==> src/rtl/cpu_pkg.sv <==
// Shared types and constants for the instruction fetch path.
package cpu_pkg;

  localparam int INST_WIDTH = 32;
  localparam logic [31:0] PC_INCR = 32'd4;

  typedef enum logic [1:0] {
    FETCH_IDLE  = 2'd0,
    FETCH_BUSY  = 2'd1,
    FETCH_WRITE = 2'd2
  } fetch_state_t;

  typedef logic [1:0] fault_cause_t;

  localparam fault_cause_t FETCH_FAULT_NONE        = 2'b00;
  localparam fault_cause_t FETCH_FAULT_MISALIGNED  = 2'b01;
  localparam fault_cause_t FETCH_FAULT_BUS_TIMEOUT = 2'b10;

  // Instructions are word aligned; any set low bit is a fault.
  function automatic logic addr_misaligned(input logic [1:0] low_bits);
    return low_bits != 2'b00;
  endfunction

endpackage

==> src/rtl/cpu_fetch_timeout.sv <==
// Counts BUSY cycles without a bus acknowledge and flags expiry.
module cpu_fetch_timeout #(
  parameter int TIMEOUT_CYCLES = 255
) (
  input  logic clk,
  input  logic rst,
  input  logic clear,
  input  logic enable,
  output logic expired
);

  generate
    if (TIMEOUT_CYCLES == 0) begin : g_off
      logic unused_inputs;
      assign unused_inputs = ^{clk, rst, clear, enable};
      assign expired = 1'b0;
    end else begin : g_on
      localparam int CW = $clog2(TIMEOUT_CYCLES + 1);
      localparam logic [CW-1:0] LIMIT = CW'(TIMEOUT_CYCLES - 1);

      logic [CW-1:0] count_reg;

      always_ff @(posedge clk or posedge rst) begin
        if (rst) begin
          count_reg <= '0;
        end else if (clear) begin
          count_reg <= '0;
        end else if (enable) begin
          count_reg <= count_reg + CW'(1);
        end
      end

      // Expiry is only meaningful on a cycle that would otherwise keep waiting.
      assign expired = enable && (count_reg == LIMIT);
    end
  endgenerate

endmodule

==> src/rtl/cpu_fetch_unit.sv <==
// Instruction fetch: owns the PC, runs one bus read per start, loads the IR.
module cpu_fetch_unit
  import cpu_pkg::*;
#(
  parameter logic [31:0] RESET_PC       = 32'h0000_0000,
  parameter int          TIMEOUT_CYCLES = 255
) (
  input  logic                  clk,
  input  logic                  rst,
  input  logic                  start,
  input  logic                  pc_wr,
  input  logic [31:0]           pc_in,
  output logic [31:0]           pc,
  output logic [31:0]           inst_pc,
  output logic [31:0]           mem_addr,
  output logic                  mem_rd,
  input  logic                  mem_ack,
  input  logic [INST_WIDTH-1:0] mem_data,
  output logic [INST_WIDTH-1:0] ir_data,
  output logic                  ir_wr,
  output logic                  done,
  output logic                  fault,
  output logic [1:0]            fault_cause
);

  fetch_state_t state_reg, state_next;

  logic [31:0] ea;
  logic        ea_misaligned;
  logic        in_idle;
  logic        in_busy;
  logic        accept;
  logic        tmo_enable;
  logic        tmo_expired;

  assign in_idle       = (state_reg == FETCH_IDLE);
  assign in_busy       = (state_reg == FETCH_BUSY);
  assign ea            = pc_wr ? pc_in : pc;
  assign ea_misaligned = addr_misaligned(ea[1:0]);
  assign accept        = in_idle && start && !ea_misaligned;
  assign tmo_enable    = in_busy && !mem_ack;

  cpu_fetch_timeout #(
    .TIMEOUT_CYCLES(TIMEOUT_CYCLES)
  ) u_timeout (
    .clk    (clk),
    .rst    (rst),
    .clear  (accept),
    .enable (tmo_enable),
    .expired(tmo_expired)
  );

  always_ff @(posedge clk or posedge rst) begin
    if (rst) begin
      state_reg <= FETCH_IDLE;
    end else begin
      state_reg <= state_next;
    end
  end

  always_comb begin
    state_next = state_reg;
    unique case (state_reg)
      FETCH_IDLE: begin
        if (accept) state_next = FETCH_BUSY;
      end
      FETCH_BUSY: begin
        if (mem_ack)          state_next = FETCH_WRITE;
        else if (tmo_expired) state_next = FETCH_IDLE;
      end
      FETCH_WRITE: state_next = FETCH_IDLE;
      default:     state_next = FETCH_IDLE;
    endcase
  end

  // Bus request and IR strobe come straight from state, so reset drops them at once.
  always_comb begin
    mem_rd = 1'b0;
    ir_wr  = 1'b0;
    done   = 1'b0;
    unique case (state_reg)
      FETCH_BUSY:  mem_rd = 1'b1;
      FETCH_WRITE: begin
        ir_wr = 1'b1;
        done  = 1'b1;
      end
      default: ;
    endcase
  end

  assign mem_addr = pc;

  always_ff @(posedge clk or posedge rst) begin
    if (rst) begin
      pc          <= RESET_PC;
      inst_pc     <= RESET_PC;
      ir_data     <= '0;
      fault_cause <= FETCH_FAULT_NONE;
      fault       <= 1'b0;
    end else begin
      fault <= 1'b0;
      if (in_idle) begin
        if (start) begin
          pc <= ea;
          if (ea_misaligned) begin
            fault_cause <= FETCH_FAULT_MISALIGNED;
            fault       <= 1'b1;
          end else begin
            fault_cause <= FETCH_FAULT_NONE;
          end
        end else if (pc_wr) begin
          pc <= pc_in;
        end
      end else if (in_busy) begin
        // An ack on the expiry cycle still completes the fetch.
        if (mem_ack) begin
          ir_data <= mem_data;
          inst_pc <= pc;
          pc      <= pc + PC_INCR;
        end else if (tmo_expired) begin
          fault_cause <= FETCH_FAULT_BUS_TIMEOUT;
          fault       <= 1'b1;
        end
      end
    end
  end

endmodule

==> config.mk <==
export PLATFORM = asap7
export DESIGN_NAME = cpu_fetch_unit
export DESIGN_NICKNAME = d
export VERILOG_FILES = /design/src/rtl/cpu_pkg.sv /design/src/rtl/cpu_fetch_timeout.sv /design/src/rtl/cpu_fetch_unit.sv
export SDC_FILE = /design/constraint.sdc
export NUM_CORES = 1
export LEC_CHECK = 0
export BUFFER_PORTS_ARGS = -buffer_cell BUFx2_ASAP7_75t_R
export CORE_MARGIN = 3
export CORE_UTILIZATION = 30
export CORNER = BC
export DETAILED_ROUTE_END_ITERATION = 12
export SLEW_MARGIN = 25
export SYNTH_ARGS = -nofsm -noshare
export SYNTH_HDL_FRONTEND = slang
export SYNTH_HIERARCHICAL = 1
export SYNTH_MINIMUM_KEEP_SIZE = 0
export SYNTH_SLANG_ARGS = --single-unit
==> constraint.sdc <==
# times in ps, capacitances in fF
create_clock -name clk -period 210 [get_ports clk]
set_input_delay 10.5 -clock clk [delete_from_list [all_inputs] [get_ports clk]]
set_output_delay 10.5 -clock clk [all_outputs]
set_load 3 [all_outputs]
# Word-level counts from Yosys, hierarchy flattened

Cells that the tools add are included.

RAM bits: 0
Word-level logic and storage cells: 60
Output and inout bits: 134
ROM bits: 0
Input port bits: 69
Flip-flop bits (word level): 109
Memories kept: 0
Bits in latches: 0

Div/mod/pow operators: 0
Reduce and logical (&&, ||, !) cells: 17
Add/sub/neg operators: 2
Shifts and indexed selects: 0
Equality and inequality tests: 8
Bitwise gates (word level): 1
Muxes and demuxes: 24
$lt $le $gt $ge: 0
$mul: 0

Operators by type and width:

| cell                    | number |
|---|---|
| $mux W32                | 4 |
| $add A32 B3 Y32 const B | 1 |
| $mux W2                 | 8 |
| $mux W8                 | 2 |
| $reduce_bool A2 Y1      | 5 |
| $mux W1                 | 9 |
| $add A8 B1 Y8 const B   | 1 |
| $eq A8 B8 Y1 const B    | 1 |
| $reduce_and A3 Y1       | 2 |
| $logic_and A1 B1 Y1     | 4 |
| $ne A2 B1 Y1 const B    | 2 |
| $ne A2 B2 Y1 const B    | 2 |
| $pmux W2 S2             | 1 |
| $reduce_and A2 Y1       | 2 |
| $reduce_and A4 Y1       | 1 |
| $ne A3 B2 Y1 const B    | 1 |
| $eq A2 B1 Y1 const B    | 1 |
| $eq A2 B2 Y1 const B    | 1 |
| $logic_not A1 Y1        | 2 |
| $logic_not A2 Y1        | 1 |
| $not A1 Y1              | 1 |

# Logic depth before layout (Yosys ltp)

Gate-level depths: netlist of the first run.

Depth in word-level cells: 7
Depth in mapped cells: 9
Depth with buffers taken out: 7

# Hierarchy

Netlist of the first run, hierarchy kept.

By module, submodules not included:

| module            | area an instance (um^2) | times used | cells an instance | seq. area each (um^2) |
|---|---|---|---|---|
| cpu_fetch_unit    | 77.026                  | 1          | 562               | 38.287 |
| cpu_fetch_timeout | 6.094                   | 1          | 40                | 3.033 |

# Worst setup path before layout of the first run

No wires, ideal clock.

Path type: flip-flop to flip-flop
Start point: register pc[3], in the netlist mem_addr[3]
End point: register pc[31], in the netlist mem_addr[31]
Arrival time: 210.4 ps
Slack: -15.0 ps
Data required time: 195.4 ps
Library setup time: 14.6 ps
Cell stages (with the launch flop): 9
Buffers on the path: 3
Clock period less this slack: 225.0 ps
Path through: DFFASRHQNx1 OR5x1 BUFx3 OR3x1 BUFx6f BUFx12f NOR2x1 AND5x1 OR3x1

Longest elaborated chain between the ends: 4

Ends and longest elaborated chain:

| element                | RTL line              | RTL |
|---|---|---|
| from (decl)            | cpu_fetch_unit.sv:13  | `output logic [31:0] pc,` |
| from (signal assigned) | cpu_fetch_unit.sv:112 | `pc <= pc_in;` |
| from (signal assigned) | cpu_fetch_unit.sv:119 | `pc <= pc + PC_INCR;` |
| $add A32 B3 Y32        | cpu_fetch_unit.sv:119 |  |
| $mux W32               | cpu_fetch_unit.sv:116 | `if (mem_ack) begin` |
| $mux W32               | cpu_fetch_unit.sv:114 | `end else if (in_busy) begin` |
| $mux W32               | cpu_fetch_unit.sv:102 | `if (in_idle) begin` |

No other way between the ends. The select of a mux whose other input is x is not followed.
A chain may end at the register's enable or synchronous reset.

# Final worst setup path of the first run

Start point: register pc[3], in the netlist mem_addr[3]
End point: register pc[28], in the netlist mem_addr[28]

Same word-level chain as after synthesis.

==> impl_metrics.py, run 1 <==
metrics = {
    "logic_synthesis": {
        "ys.flop_type": "DFFASRHQNx1_ASAP7_75t_R",
        "ys_types": 39,
        "fraction_of_the_yosys_area_taken_by_sequential_cells": 0.497,
        "synth_async_sr_flop_share": 1.00,
        "most_numerous_cell_in_the_yosys_netlist": "INVx1_ASAP7_75t_R",
        "synth_top_area_share": 0.497,
        "synth_top_cells_by_area": "DFFASRHQNx1_ASAP7_75t_R, OA21x2_ASAP7_75t_R, INVx1_ASAP7_75t_R",
        "post_synth_most_frequent_cells": "INVx1_ASAP7_75t_R, DFFASRHQNx1_ASAP7_75t_R, OA21x2_ASAP7_75t_R",
        "mappedNetlistArea_um2": 83.1,
        "post-synth-top-area-cell": "DFFASRHQNx1_ASAP7_75t_R",
        "ys_ff_latch": 109,
        "synthesis.yosys.warnings": 33,
        "netlist_instances": 602,
        "synth_area_per_cell_um2": 0.138,
    },
    "clock_tree": {
        "cts_inserted_buffers": 9,
        "cts.root.buffer_cell": "BUFx4_ASAP7_75t_R",
        "cts.sink_count": 109,
        "max-clock-path-buffers": 2,
        "clock_latency_ps": 52,
        "cts_htree_levels": 3,
        "clk_transition_reported_paths_ps": 22,
        "tritoncts": "done",
    },
    "global_route": {
        "largest_net_degree_at_the_start_of_global_routing": 31,
        "global_route_wire_length_before_repair_um": 3880,
        "grt_util_overall": 0.0605,
        "via_count_of_the_first_global_routing_pass": 6700,
        "overflow": 0,
    },
    "hold_path": {
        "hold_path.startpoint": "pc_in[10]",
        "worst_hold_path_type": "in2reg",
    },
    "placement": {
        "dp_hpwl_um": 2020,
        "placement.io_buffers": 202,
        "placed_cells_incl_taps": 1014,
        "globalplace.congestion": 0.531,
        "dp_worst_setup_slack_ps": -9.42,
    },
    "pwr": {
        "power_leakage_uw": 0.0601,
        "ir_drop_v": 0.0125,
        "power.density_nw_per_um2": 34500,
    },
    "timing": {
        "finalSetupViolCount": 3,
        "fin_crit_sh": 1.01,
        "timing.clock.skew_ps": 5.49,
        "finalHoldViolations": 0,
        "totalNegativeSetupSlack_ps": -4.11,
        "post-route-worst-setup-slack_ps": -2.99,
        "tightestPinTransition_ps": 88.9,
        "grt_setup_unrepaired": "true",
        "layout_min_cycle_time_ps": 213,
        "max_slew_violation_total_from_the_final_report": 0,
        "max_freq_mhz": 4700,
        "slew_headroom": 0.722,
    },
    "drt": {
        "m4WireLength_um": 384,
        "dr_total_vias": 7212,
        "detailroute.wirelength.m3_um": 1100,
        "detail_route.iter0.violations": 133,
        "post_drt_via_cell_ratio": 6.12,
        "detail_route.wirelength.m2_um": 973,
        "wl_um": 2620,
        "drc": 0,
        "route.detailed.wl_per_inst_um": 2.22,
        "drt_pre_antenna_iters": 4,
        "drt.antenna.violating_nets": 0,
    },
    "worst_setup_path": {
        "launching_element_type_of_the_critical_path": "register",
        "worstSetupPathType": "reg2reg",
        "worst-endpoint-arrival_ps": 250,
        "critPathRequiredTime_ps": 247,
        "critPathCaptureType": "register",
        "worstReg2RegStart": "mem_addr[3]$_DFFE_PP0P_",
        "critPathLaunch": "mem_addr[3]$_DFFE_PP0P_",
        "critical_path.max_fanout": 17,
    },
    "floorplan": {
        "design.portCount": 203,
        "initial_cell_density_of_the_core": 0.310,
        "placeableCoreArea_um2": 269,
        "fp.dieW_um": 22.6,
        "dieArea_um2": 513,
        "floorplan.die.height_um": 22.6,
        "core.rowCount": 60,
    },
    "cells_and_area": {
        "final_cell_count_no_fill": 1179,
        "drive_above_1_share": 0.534,
        "final_net_count": 1124,
        "num_antenna_cells": 0,
        "area.growth.synth_to_final_pct": 42.8,
    },
    "job": {
        "max_cap_violations": 0,
    },
    "run_status": {
        "outcome": "complete, but fails checks",
        "violations": "setup timing",
    },
}
==> path summary, 6_finish.rpt <==
check                      depth (start not counted)  slack (ps)                                 endpoint
max                                                6          -3                 mem_addr[28]$_DFFE_PP0P_
min                                                4           4                 mem_addr[10]$_DFFE_PP0P_
max reg2reg                                        6          -3                 mem_addr[28]$_DFFE_PP0P_
min reg2reg                                        1          40                  inst_pc[30]$_DFFE_PP0P_
max in group asynchronous                          6         130                 mem_addr[22]$_DFFE_PP0P_
min in group asynchronous                          6           8  u_timeout/g_on.count_reg[4]$_DFFE_PP0P_
==> report_power, final <==
part           switching (uW)  total, uW  internal (uW)
clock network             260        462            201
logic                    1200       2220           1010
registers                 166       1410           1250
==> cell families after synthesis <==
logic type,count (synthesis),synth area share
AOI/OAI and AO/OA,136,0.180
xor gates and xnor gates,7,0.0137
buffers and inverters,181,0.122
DFF,109,0.497
other,2,0.00105
and+or+nand+nor,167,0.186
==> critical path: stages (launching register included) <==
cell and delay (ps):
DFFASRHQNx1_ASAP7_75t_R 47, OR5x1_ASAP7_75t_R 41, OR3x1_ASAP7_75t_R 25, BUFx6f_ASAP7_75t_R 17
NOR2x2_ASAP7_75t_R 15, AND5x1_ASAP7_75t_R 31, AO221x1_ASAP7_75t_R 16
==> cell type report <==
| class | count | area (um^2) |
|---|---|---|
| multi-input combinational | 310 | 31.8 |
| tap | 120 | 3.50 |
| timing repair buffer | 400 | 30.4 |
| inverter | 116 | 5.10 |
| clock inverter | 2 | 0.175 |
| clock buffer | 13 | 1.63 |
| tie | 109 | 4.77 |
| sequential | 109 | 41.3 |
| fill | 1374 | 150 |
==> through the flow <==
stage / hold slack [ps] / instance area, um^2 / total power [uW] / util
final: 3.71 / 119 / 4090 / 0.442
after global routing: 0.0267 / 119 / 4270 / 0.442
after CTS: 1.15 / 118 / 4130 / 0.440
after detailed placement: 22.8 / 106 / 3610 / 0.393
after global placement: 23.2 / 106 / 3610 / 0.393
after floorplan: 7.77 / 87.8 / 2910 / -
==> what timing repair did <==
item                       4_1_cts  5_1_grt
hold buffers                   144        1
hold endpoints to repair        94        1
setup buffers                    3        2
pin swaps                        2        0
setup endpoints to repair       48       36
gates resized for setup          1        5
==> layer usage <==
metal  global-route usage  up-vias  share of wire
M7                      0        -              0
M6                      0        0              0
M5                 0.0230        0          0.061
M4                 0.0372      104           0.15
M3                  0.107      462           0.42
M2                  0.132     3934           0.37
M1                      -     2712              -
==> placed cells by master, fill, tap and decap left out, drive strengths merged, types with 7 or more instances in the layout <==
cell type / count
DFFASRHQN: 109
AND2: 24
OR4: 11
OA21: 64
AO21: 21
OA211: 8
NAND2: 29
OR3: 21
OR2: 40
AO32: 8
INV: 118
BUF: 413
NOR2: 10
AND3: 15
AOI21: 10
TIEHI: 109
AO221: 11
OR5: 7
Note: power is estimated with default switching activity, not from simulation.
==> run 2: changes to the inputs <==
Settings changed: GPL_TIMING_DRIVEN set to 0, RECOVER_POWER set to 25, SLEW_MARGIN 25 to 20.
==> run 2 against run 1 <==
Net effect: the run still ends with setup timing unresolved; global-route usage increased by 0.31 points; sequential share of layout area decreased by 1.3 points; hold slack got worse by 0.74 ps; clock-buffer cell count decreased by 2; wire length increased by 7.4%; flip-flop and latch count unchanged; combinational power increased by 4%; maximum frequency decreased by 3.2%; clock power increased by 2%; first-iteration DRC count decreased by 16%; critical path type unchanged.
==> impl_metrics.py, run 2 (synthesized netlist as in run 1, its figures left out) <==
metrics = {
    "timing": {
        "post-route-worst-setup-slack_ps": -9.93,
        "fin_crit_sh": 1.05,
        "tightestPinTransition_ps": 258,
        "layout_min_cycle_time_ps": 220,
        "max_freq_mhz": 4550,
        "slew_headroom": 0.192,
        "grt_setup_unrepaired": "true",
        "max_slew_violation_total_from_the_final_report": 0,
        "finalHoldViolations": 0,
        "timing.clock.skew_ps": 5.25,
        "totalNegativeSetupSlack_ps": -71.0,
        "finalSetupViolCount": 12,
    },
    "cells_and_area": {
        "drive_above_1_share": 0.558,
        "num_antenna_cells": 0,
        "finalCoreUtilization": 0.458,
        "final_cell_count_no_fill": 1223,
        "layout_common_cells": "BUFx2_ASAP7_75t_R, INVx1_ASAP7_75t_R, DFFASRHQNx1_ASAP7_75t_R, TIEHIx1_ASAP7_75t_R, OA21x2_ASAP7_75t_R",
        "final_net_count": 1167,
        "layout.cells.most_common": "BUFx2_ASAP7_75t_R",
        "area.growth.synth_to_final_pct": 48.1,
        "final_layout_fill_cell_count": 1453,
    },
    "floorplan": {
        "fp.dieW_um": 22.6,
        "floorplan.die.height_um": 22.6,
        "initial_cell_density_of_the_core": 0.310,
        "design.portCount": 203,
        "dieArea_um2": 513,
        "placeableCoreArea_um2": 269,
        "core.rowCount": 60,
    },
    "worst_setup_path": {
        "critical-path-max-stage-delay_ps": 46,
        "timing.critical_path.cells": "OR5x1 -> OR3x1 -> BUFx6f -> BUFx12f -> OR4x1 -> AO21x1 -> AO221x2",
        "timing.critical_path.slowest_stage_cell": "DFFASRHQNx1_ASAP7_75t_R",
        "rr_worst_depth": 7,
        "critical_path.max_fanout": 8,
        "worst-endpoint-arrival_ps": 268,
        "regToRegSetupSlack_ps": -10,
        "launching_element_type_of_the_critical_path": "register",
        "critPathRequiredTime_ps": 258,
        "worstSetupPathType": "reg2reg",
        "critPathCaptureType": "register",
    },
    "clock_tree": {
        "max-clock-path-buffers": 2,
        "cts.sink_count": 109,
        "cts.root.buffer_cell": "BUFx4_ASAP7_75t_R",
        "clock_latency_ps": 52,
        "tritoncts": "done",
        "clk_transition_reported_paths_ps": 26,
        "cts_htree_levels": 3,
        "cts_inserted_buffers": 9,
    },
    "global_route": {
        "largest_net_degree_at_the_start_of_global_routing": 41,
        "overflow": 0,
        "via_count_of_the_first_global_routing_pass": 6809,
        "global_route_wire_length_before_repair_um": 4020,
        "grt_util_overall": 0.0637,
    },
    "pwr": {
        "power.switching_fraction": 0.402,
        "share_seq_of_total_power": 0.342,
        "share_comb_of_total_power": 0.546,
        "ir_drop_v": 0.0125,
        "internal-power_uw": 2520,
        "switching_power_uw": 1700,
        "power_leakage_uw": 0.0643,
        "power_share_of_the_clock_group": 0.112,
        "power.density_nw_per_um2": 34300,
        "power_uw": 4220,
    },
    "hold_path": {
        "worst_hold_path_type": "in2reg",
        "min_delay_path_depth": 4,
    },
    "drt": {
        "post_drt_via_cell_ratio": 6.05,
        "drc": 0,
        "wl_um": 2810,
        "route.detailed.wl_per_inst_um": 2.30,
        "detail_route.iter0.violations": 112,
        "drt_pre_antenna_iters": 4,
        "dr_total_vias": 7398,
        "detailroute.wirelength.m3_um": 1190,
        "detail_route.wirelength.m2_um": 1040,
        "drt.antenna.violating_nets": 0,
        "m4WireLength_um": 405,
    },
    "placement": {
        "dp_hpwl_um": 2120,
        "placement.io_buffers": 202,
        "globalplace.congestion": 0.529,
        "placed_cells_incl_taps": 1033,
    },
    "run_status": {
        "outcome": "complete, but fails checks",
        "violations": "setup timing",
    },
    "job": {
        "max_cap_violations": 0,
    },
}
-- run 2: worst paths after layout --
| check | from | endpoint |
|---|---|---|
| worst min register to register | inst_pc[25]$_DFFE_PP0P_ | inst_pc[25]$_DFFE_PP0P_ |
| worst max register to register | mem_addr[5]$_DFFE_PP0P_ | mem_addr[24]$_DFFE_PP0P_ |
| min in group asynchronous | rst | u_timeout/g_on.count_reg[6]$_DFFE_PP0P_ |
| worst min-delay path | pc_in[31] | mem_addr[31]$_DFFE_PP0P_ |
| worst max-delay path | mem_addr[5]$_DFFE_PP0P_ | mem_addr[24]$_DFFE_PP0P_ |
| max in group asynchronous | rst | ir_data[24]$_DFFE_PP0P_ |
-- run 2: final cells by class --
class	instances	area (um^2)	share of cell area
tie	109	4.77	0.0387
tap	120	3.50	0.0284
buffer	64	6.02	0.0489
inverter	116	5.18	0.0420
clock buffer	11	1.39	0.0112
clock inverter	5	0.671	0.00545
timing repair buffer	379	28.1	0.228
multi-input combinational	310	32.2	0.261
sequential	109	41.3	0.336
-- run 2: worst max-delay path: cells and delay by family (launching register included) --
kind | cells | cell delay, ps
buffers and inverters | 2 | 33
AOI/OAI and AO/OA | 2 | 38
and+or+nand+nor | 3 | 94
DFF | 1 | 46
-- run 2: routing by layer --
layer | share of wire | track usage | up-vias
M4 | 0.14 | 0.0387 | 106
M6 | 0 | 0 | 0
M5 | 0.061 | 0.0263 | 0
M1 | - | - | 2796
M7 | 0 | 0 | -
M3 | 0.42 | 0.114 | 468
M2 | 0.37 | 0.135 | 4028
-- run 2: power by group through the flow --
stage	logic, uW	clock network (uW)	registers, uW
floorplan	1440	0	1470
global placement	2130	0	1500
detailed placement	2140	0	1500
CTS	2280	481	1450
global route	2430	500	1460
finish	2300	473	1440
-- run 2: metrics by stage --
step	worst slack, ps	hold WS [ps]	cell area (um^2)
final	-9.93	2.97	123
after global routing	-14.8	0.0911	123
after CTS	-13.5	0.0286	122
after global placement	-66.7	22.4	106
after detailed placement	-32.1	24.2	107
after floorplan	-13.6	7.77	87.8
-- run 2: repair_timing --
action                                 in CTS  in global routing
cloned                                      1                  0
pin swaps                                  11                 12
setup buffers                              13                 14
hold buffers                              146                  1
setup endpoints to repair                  95                 83
endpoints found under the hold margin     112                  1
gates resized for setup                    28                 23
